`src/rtl/alu_pkg.sv`:
```
// Shared ALU encodings, operand select codes and datapath widths
// used by the decode/execute pipeline register and its forwarding logic.
package alu_pkg;

  localparam int XLEN    = 32;
  localparam int RADDR_W = 5;

  typedef enum logic [3:0] {
    ALU_ADD  = 4'b0000,
    ALU_SLL  = 4'b0001,
    ALU_SLT  = 4'b0010,
    ALU_SLTU = 4'b0011,
    ALU_XOR  = 4'b0100,
    ALU_SRL  = 4'b0101,
    ALU_OR   = 4'b0110,
    ALU_AND  = 4'b0111,
    ALU_SUB  = 4'b1000,
    ALU_SRA  = 4'b1101
  } alu_op_e;

  localparam logic ASEL_RS1 = 1'b0;
  localparam logic ASEL_PC  = 1'b1;
  localparam logic BSEL_RS2 = 1'b0;
  localparam logic BSEL_IMM = 1'b1;

  typedef enum logic {
    ST_EMPTY = 1'b0,
    ST_FULL  = 1'b1
  } stage_st_e;

endpackage

```
`src/rtl/fwd_unit.sv`:
```
// Per-operand bypass select: EX/MEM beats MEM/WB, x0 never bypassed.
// hit reports any producer match so the caller can interlock instead.
module fwd_unit #(
  parameter int XLEN    = 32,
  parameter int RADDR_W = 5,
  parameter bit FWD_EN  = 1'b1
) (
  input  logic [RADDR_W-1:0] rs_addr,
  input  logic [XLEN-1:0]    rf_data,
  input  logic [RADDR_W-1:0] exmem_rd,
  input  logic               exmem_wen,
  input  logic [XLEN-1:0]    exmem_data,
  input  logic [RADDR_W-1:0] memwb_rd,
  input  logic               memwb_wen,
  input  logic [XLEN-1:0]    memwb_data,
  output logic [XLEN-1:0]    fwd_data,
  output logic               hit
);

  logic ex_hit;
  logic wb_hit;

  // match against both downstream producers and pick the youngest
  always_comb begin
    ex_hit = exmem_wen && (exmem_rd == rs_addr)
             && (rs_addr != '0);
    wb_hit = memwb_wen && (memwb_rd == rs_addr)
             && (rs_addr != '0);
    hit    = ex_hit || wb_hit;
    fwd_data = rf_data;
    if (FWD_EN && ex_hit)
      fwd_data = exmem_data;
    else if (FWD_EN && wb_hit)
      fwd_data = memwb_data;
  end

endmodule

```
`src/rtl/id_ex_stage.sv`:
```
// Decode/execute pipeline register with valid/ready handshake.
// ID_EX_FORWARD_EN: bypass from EX/MEM, MEM/WB; else interlock on hazard.
module id_ex_stage
  import alu_pkg::*;
#(
  parameter int XLEN    = alu_pkg::XLEN,
  parameter int RADDR_W = alu_pkg::RADDR_W
) (
  input  logic               clk,
  input  logic               rst_n,
  input  logic               in_valid,
  output logic               in_ready,
  input  logic [XLEN-1:0]    pc,
  input  logic [XLEN-1:0]    rs1Data,
  input  logic [XLEN-1:0]    rs2Data,
  input  logic [XLEN-1:0]    imm,
  input  logic [RADDR_W-1:0] rs1Addr,
  input  logic [RADDR_W-1:0] rs2Addr,
  input  logic [RADDR_W-1:0] rdAddr,
  input  logic               ASel,
  input  logic               BSel,
  input  logic [3:0]         ALUSelIn,
  input  logic               regWEnIn,
  input  logic               flush,
  input  logic [RADDR_W-1:0] exmemRd,
  input  logic [RADDR_W-1:0] memwbRd,
  input  logic               exmemWEn,
  input  logic               memwbWEn,
  input  logic [XLEN-1:0]    exmemData,
  input  logic [XLEN-1:0]    memwbData,
  output logic               out_valid,
  input  logic               out_ready,
  output logic [XLEN-1:0]    inputA,
  output logic [XLEN-1:0]    inputB,
  output logic [3:0]         ALUSel,
  output logic [RADDR_W-1:0] rdAddrOut,
  output logic               regWEnOut,
  output logic [XLEN-1:0]    pcOut,
  output logic [XLEN-1:0]    storeData
);

`ifdef ID_EX_FORWARD_EN
  localparam bit FWD_EN = 1'b1;
`else
  localparam bit FWD_EN = 1'b0;
`endif

  stage_st_e          state_q, state_d;
  logic [XLEN-1:0]    a_q, a_d, b_q, b_d;
  logic [XLEN-1:0]    pc_q, pc_d, sd_q, sd_d;
  logic [3:0]         alu_q, alu_d;
  logic [RADDR_W-1:0] rd_q, rd_d;
  logic               wen_q, wen_d;
  logic [XLEN-1:0]    fwd_a, fwd_b;
  logic               hit_a, hit_b;
  logic               stall, accept, drain;

  fwd_unit #(
    .XLEN(XLEN), .RADDR_W(RADDR_W), .FWD_EN(FWD_EN)
  ) u_fwd_a (
    .rs_addr(rs1Addr), .rf_data(rs1Data),
    .exmem_rd(exmemRd), .exmem_wen(exmemWEn),
    .exmem_data(exmemData),
    .memwb_rd(memwbRd), .memwb_wen(memwbWEn),
    .memwb_data(memwbData),
    .fwd_data(fwd_a), .hit(hit_a)
  );

  fwd_unit #(
    .XLEN(XLEN), .RADDR_W(RADDR_W), .FWD_EN(FWD_EN)
  ) u_fwd_b (
    .rs_addr(rs2Addr), .rf_data(rs2Data),
    .exmem_rd(exmemRd), .exmem_wen(exmemWEn),
    .exmem_data(exmemData),
    .memwb_rd(memwbRd), .memwb_wen(memwbWEn),
    .memwb_data(memwbData),
    .fwd_data(fwd_b), .hit(hit_b)
  );

  // handshake: free slot or draining, minus hazard interlock
  always_comb begin
    stall    = !FWD_EN && in_valid && (hit_a || hit_b);
    in_ready = ((state_q == ST_EMPTY) || out_ready) && !stall;
    accept   = in_valid && in_ready && !flush;
    drain    = (state_q == ST_FULL) && out_ready;
  end

  // state register
  always_ff @(posedge clk or negedge rst_n) begin
    if (!rst_n) state_q <= ST_EMPTY;
    else        state_q <= state_d;
  end

  // next state: flush dominates, then accept, then drain
  always_comb begin
    state_d = state_q;
    if (flush)       state_d = ST_EMPTY;
    else if (accept) state_d = ST_FULL;
    else if (drain)  state_d = ST_EMPTY;
  end

  // output decode of the state
  always_comb begin
    out_valid = (state_q == ST_FULL);
  end

  // payload loads on accept only; write enable dies with the slot
  always_comb begin
    a_d   = a_q;
    b_d   = b_q;
    pc_d  = pc_q;
    sd_d  = sd_q;
    alu_d = alu_q;
    rd_d  = rd_q;
    wen_d = wen_q;
    if (accept) begin
      a_d   = (ASel == ASEL_PC)  ? pc  : fwd_a;
      b_d   = (BSel == BSEL_IMM) ? imm : fwd_b;
      pc_d  = pc;
      sd_d  = fwd_b;
      alu_d = ALUSelIn;
      rd_d  = rdAddr;
    end
    if (flush)       wen_d = 1'b0;
    else if (accept) wen_d = regWEnIn;
    else if (drain)  wen_d = 1'b0;
  end

  // payload registers
  always_ff @(posedge clk or negedge rst_n) begin
    if (!rst_n) begin
      a_q   <= '0;
      b_q   <= '0;
      pc_q  <= '0;
      sd_q  <= '0;
      alu_q <= ALU_ADD;
      rd_q  <= '0;
      wen_q <= 1'b0;
    end else begin
      a_q   <= a_d;
      b_q   <= b_d;
      pc_q  <= pc_d;
      sd_q  <= sd_d;
      alu_q <= alu_d;
      rd_q  <= rd_d;
      wen_q <= wen_d;
    end
  end

  assign inputA    = a_q;
  assign inputB    = b_q;
  assign pcOut     = pc_q;
  assign storeData = sd_q;
  assign ALUSel    = alu_q;
  assign rdAddrOut = rd_q;
  assign regWEnOut = wen_q;

endmodule

```
`config.mk`:
```
export PLATFORM = asap7
export DESIGN_NAME = id_ex_stage
export DESIGN_NICKNAME = d
export VERILOG_FILES = /design/src/rtl/alu_pkg.sv /design/src/rtl/fwd_unit.sv /design/src/rtl/id_ex_stage.sv
export SDC_FILE = /design/constraint.sdc
export NUM_CORES = 1
export LEC_CHECK = 0
export ABC_AREA = 1
export BUFFER_PORTS_ARGS = -buffer_cell BUFx2_ASAP7_75t_R
export CORE_MARGIN = 1.5
export CORE_UTILIZATION = 40
export CORNER = TC
export CTS_BUF_LIST = BUFx4_ASAP7_75t_R
export DETAILED_ROUTE_END_ITERATION = 8
export PLACE_DENSITY = 0.71
export SLEW_MARGIN = 25
export SYNTH_ARGS = -nofsm -noshare
export SYNTH_HDL_FRONTEND = slang
export SYNTH_SLANG_ARGS = --single-unit
```
`constraint.sdc`:
```
# times in ps, capacitances in fF
create_clock -name clk -period 580 [get_ports clk]
set_input_delay 116 -clock clk [delete_from_list [all_inputs] [get_ports clk]]
set_output_delay 116 -clock clk [all_outputs]
set_load 1 [all_outputs]
```
==> results.yml, run 1 <==
synthesis:
  yosysSeqAreaShare_pct: 40.2
  yosysWarningCount: 1
  synthCells: 947
  yosysMostFrequentCell: "NOR2x1"
  avgSynthCellArea_sq_um: 0.138
  synth_top_area_share_pct: 40.2
  ys_ff_latch: 139
  synth-compound-area-share_pct: 17.3
  synth_fa_ha_area_share_pct: 0
  async_reset_ff_share_pct: 100
  synth_simple_gate_area_share_pct: 29.9
  yosys.area.top_type: "DFFASRHQNx1"
  synthTopCellsByCount: "NOR2x1, INVx1, AOI21x1, DFFASRHQNx1, NOR2x2"
  syn-cell-area_sq_um: 131
  synth_cell_types: 22
  synth_top_flop_cell: "DFFASRHQNx1"
  yosys-top-cells-area: "DFFASRHQNx1, AOI21x1, NOR2x2"
  synth_xor_area_share_pct: 2.53
  synth_comb_area_leader: "simple AND/OR/NAND/NOR gates"
cells_and_area:
  antenna_cells: 0
  instances_no_fill: 1519
  fin_area_sq_um: 162
  final_util_pct: 50.5
  areaGrowthSynthToFinish_pct: 24.0
  num-nets-final: 1606
  drive_above_1_share_pct: 39.6
worst_setup_path:
  critPathLaunchType: "input port"
  crit_path_end_kind: "output pin"
  worstPathArrival_ps: 301
  worstPathRequired_ps: 464
  crit_fanout: 4
  critPathLaunch: "rs2Addr[1]"
  r2r-start: "out_valid$_DFFE_PN0P_"
  critical_path_class: "input port to output pin"
sta:
  setup_viol: 0
  fin_tns_setup_ps: 0
  hold_slack_ps: 39.1
  maxSlewViolCount: 0
  max_freq_ghz: 2.40
  rsz0062_at_grt: "no"
  worst_pin_slew_ps: 248
  fin_skew_ps: 4.98
  relSlewSlack_pct: 22.6
  fin_crit_sh_pct: 71.9
  timing.final.ws_setup_ps: 163
  fin_crit_ps: 417
  hold_viol_final: 0
place:
  port_buffers: 306
  dpl-instance-area_sq_um: 159
  placedCellCount: 1486
  post-place-ws_ps: 126
  dp_hpwl_mm: 2.41
  gp_congestion: 0.565
clock_network:
  h-tree-depth: 4
  root_buffer: "BUFx4"
  numCtsBuffers: 17
  cts_setup_buffers: 0
  numClockSinks: 139
  cts-resized-gates: 0
  cts_tree: "built"
  clk_latency_ps: 74
  clock_path_buffers: 2
  hold_buffers: 0
  path_clk_slew_ps: 25
detailed_routing:
  viasPerCell: 6.21
  wl_m2_mm: 1.14
  routed_wl_mm: 3.15
  post_drt_wl_per_cell_um: 2.07
  num_vias: 9431
  wl_m3_mm: 1.42
  drc: 0
  dr_wl_m4_um: 380
  initialDrtViolationCount: 145
  first_pass_iters: 4
  antenna_left: 0
die:
  core_area_sq_um: 321
  die_area_sq_um: 445
  dieHeight_um: 21.1
  start_util_pct: 40.8
  ios: 371
  die_width_um: 21.1
  rows: 66
power_and_ir_drop:
  power.total_uw: 857
  p_leak_nw: 106
  power_density_mw_per_mm2: 5280
  ir_drop_v: 0.00155
hold_path:
  hold_path.class: "input port to asynchronous set/reset pin"
grt:
  grt_overflow: 0
  grtUsageTotal_pct: 8.51
  grt_pass1_vias: 8894
  grt_pass1_wl_mm: 4.89
  grt_max_degree: 111
outcome:
  status: "finished clean"
run:
  drv_cap: 0
worst max-delay path, stage by stage:
cell     delay (ps)
BUFx2            22
XOR2x2           37
NOR2x1           12
NAND3x1          18
INVx1            13
OAI21x1          14
NAND2x1          12
AOI21x1          26
BUFx2            31
layout make-up:
| cell class | count | area, sq um |
|---|---|---|
| clock buffers | 18 | 1.84 |
| tie cells | 139 | 6.08 |
| inverters | 151 | 6.60 |
| multi-input cells | 599 | 65.1 |
| fillers | 1717 | 159 |
| flip-flops and latches | 139 | 52.7 |
| well taps | 132 | 3.85 |
| clock inverters | 13 | 1.01 |
| repair buffers | 328 | 25.3 |
cell families (layout without fill, tap and decap cells):
family	Yosys count	in the layout
and+or+nand+nor	369	369
AOI/OAI and AO/OA	210	210
buffers and inverters	208	510
DFF	139	139
xor gates and xnor gates	20	20
other	1	139
metal layers:
metal | vias up | track usage [%]
M6 | 4 | 0
M2 | 5074 | 18.6
M5 | 4 | 3.68
M3 | 602 | 15.6
M1 | 3573 | -
M7 | - | 0
M4 | 174 | 4.17
path summary, 6_finish.rpt:
path	to	slack, ps	depth (start not counted)
worst min register to register	inputB[30]$_DFFE_PN0P_	69	3
min in group clk	out_valid$_DFFE_PN0P_	50	2
max in group asynchronous	pcOut[6]$_DFFE_PN0P_	407	3
worst max-delay path	in_ready	163	9
worst max register to register	pcOut[21]$_DFFE_PN0P_	251	6
worst min-delay path	ALUSel[1]$_DFFE_PN0P_	39	1
where the power goes:
group	internal, mW	leakage (nW)	switching, mW
Combinational	0.147	76.5	0.198
Clock	0.0645	3.25	0.110
Sequential	0.322	26.0	0.0148
sequential cells by signal, indices dropped and copies added (netlist names):
name / cells
storeData: 32
rdAddrOut: 5
ALUSel: 4
regWEnOut: 1
inputA: 32
inputB: 32
pcOut: 32
out_valid: 1
layout by cell type (no fill, tap or decap):
cell type	n
INVx2	4
XOR2x2	13
INVx4	2
BUFx16f	2
NAND2x1	3
BUFx10	1
DFFASRHQNx1	139
BUFx2	305
NOR2x2	111
OA211x2	1
NAND3x1	5
INVx3	5
AOI21x1	141
NOR2x1	182
OR4x1	2
INVx6	2
AO21x1	64
OAI21x1	4
TIEHIx1	139
AND2x2	65
AND3x1	1
BUFx6f	7
BUFx3	12
BUFx4	19
INVx1	151
XOR2x1	7
Note: power is estimated with default switching activity, not from simulation.
==> run 2: changes to the inputs <==
Settings changed: PLACE_DENSITY 0.71 to 0.74.
Clock period 580 ps to 343 ps, I/O delays scaled along.
==> run 2 against run 1 <==
Effect of this change: non-clock buffer count is 27 higher; count of clock-buffer cells in the layout fell by 1; first-iteration DRC count decreased by 11%; setup slack got worse by 150 ps; total power up 70%; largest cell class unchanged; cell count grew 1.8%; via count is 1.3% higher; critical path type unchanged; routed wire length increased by 0.19%; core utilization is 1.0 points higher; global-route usage hardly changed; clock skew rose by 0.39 ps.
==> results.yml, run 2 (synthesized netlist as in run 1, its figures left out) <==
outcome:
  status: "finished clean"
die:
  die_area_sq_um: 445
  core_area_sq_um: 321
  die_width_um: 21.1
  start_util_pct: 40.8
  dieHeight_um: 21.1
  ios: 371
  rows: 66
hold_path:
  hold_path_end: "pcOut[9]$_DFFE_PN0P_"
  hp-start: "pc[9]"
  whs_path_depth: 3
  hold_path.class: "input port to flip-flop"
grt:
  grt_pass1_vias: 9056
  grt_util_m3_pct: 16.2
  m4_usage_pct: 4.36
  grtUsageTotal_pct: 8.54
  m2_usage_pct: 17.9
  top_usage_layer: "M2"
  grt_pass1_wl_mm: 4.90
  grt_max_degree: 85
  grt_overflow: 0
cells_and_area:
  instances_no_fill: 1546
  fill_cells: 1644
  fin_area_sq_um: 166
  areaGrowthSynthToFinish_pct: 26.5
  layout_commonest_cell: "BUFx2"
  final_cell_mix: "BUFx2, NOR2x1, INVx1"
  final_util_pct: 51.6
  num-nets-final: 1633
  antenna_cells: 0
  drive_above_1_share_pct: 40.7
worst_setup_path:
  r2r-start: "out_valid$_DFFE_PN0P_"
  critical_path_class: "input port to output pin"
  critPathLaunchType: "input port"
  r2r_end: "storeData[20]$_DFFE_PN0P_"
  worstPathArrival_ps: 262
  worstPathRequired_ps: 274
  crit_fanout: 6
  r2r_setup_slack_ps: 75
  critPathLaunch: "rs2Addr[3]"
  crit_path_end_kind: "output pin"
  r2r_cells: 7
sta:
  relSlewSlack_pct: 49.5
  fin_tns_setup_ps: 0
  fin_crit_sh_pct: 96.3
  hold_viol_final: 0
  maxSlewViolCount: 0
  fin_crit_ps: 330
  rsz0062_at_grt: "no"
  hold_slack_ps: 11.1
  setup_viol: 0
  max_freq_ghz: 3.03
  timing.final.ws_setup_ps: 12.8
  fin_skew_ps: 5.37
  worst_pin_slew_ps: 162
detailed_routing:
  wl_m2_mm: 1.09
  dr_wl_m4_um: 399
  wl_m3_mm: 1.46
  initialDrtViolationCount: 129
  first_pass_iters: 4
  post_drt_wl_per_cell_um: 2.04
  routed_wl_mm: 3.15
  num_vias: 9554
  drc: 0
  viasPerCell: 6.18
  antenna_left: 0
clock_network:
  clk_latency_ps: 75
  path_clk_slew_ps: 27
  numCtsBuffers: 17
  clock_path_buffers: 2
  h-tree-depth: 4
  root_buffer: "BUFx4"
  cts-resized-gates: 0
  numClockSinks: 139
  cts_tree: "built"
power_and_ir_drop:
  power_density_mw_per_mm2: 8810
  p_leak_nw: 112
  power.total_mw: 1.46
  ir_drop_v: 0.00274
place:
  post-place-ws_ps: 1.59
  dp_hpwl_mm: 2.50
  dpl-instance-area_sq_um: 162
  gp_congestion: 0.565
  port_buffers: 306
  placedCellCount: 1509
run:
  drv_cap: 0
## run 2: changes by cell type in the layout (fill, tap and decap cells not counted)
cell | previous run | this run
INVx6 | 2 | 1
BUFx6f | 7 | 27
INVx3 | 5 | 4
BUFx2 | 305 | 307
BUFx16f | 2 | 0
BUFx24 | 0 | 1
BUFx4 | 19 | 18
INVx2 | 4 | 5
BUFx3 | 12 | 18
INVx4 | 2 | 4
## run 2: layout make-up
type	count	area [sq um]	area share (%)
Clock inverter	14	1.05	0.633
Timing Repair Buffer	355	28.6	17.3
Tap cell	132	3.85	2.32
Inverter	151	6.60	3.99
Tie cell	139	6.08	3.67
Clock buffer	17	1.74	1.05
Multi-Input combinational cell	599	65.1	39.3
Sequential cell	139	52.7	31.8
## run 2: how the worst max path moves through the flow
| stage | to | slack [ps] | cells past startpoint |
|---|---|---|---|
| after global placement | inputA[27]$_DFFE_PN0P_ | 3 | 12 |
| after floorplan | inputB[10]$_DFFE_PN0P_ | 43 | 11 |
| after detailed placement | inputA[26]$_DFFE_PN0P_ | 2 | 12 |
| final | in_ready | 13 | 10 |
| after global routing | in_ready | 4 | 10 |
| after CTS | in_ready | 6 | 10 |
## run 2: what timing repair did
item,4_1_cts,5_1_grt
hold buffers,1,1
endpoints found under the setup margin,0,1
endpoints found under the hold margin,1,1
setup buffers,0,4
## run 2: critical path, cell delays in order
cell     delay (ps)
BUFx2            20
XOR2x2           35
NOR2x1           12
NAND3x1          20
INVx1            14
OAI21x1          15
NAND2x1          12
AOI21x1          19
BUFx6f           24
BUFx2            20
## run 2: metal layers
layer  vias up  share of wire, %
M1        3622                 -
M2        5096                35
M3         637                46
M4         195                13
M5           2               6.3
M6           2                 0
M7           -                 0
## run 2: report_power, final
| group | internal, mW | leakage (nW) | total, mW | switching [mW] |
|---|---|---|---|---|
| sequential | 0.545 | 26.0 | 0.570 | 0.0255 |
| combinational | 0.261 | 82.8 | 0.600 | 0.339 |
| clock | 0.104 | 3.15 | 0.290 | 0.186 |
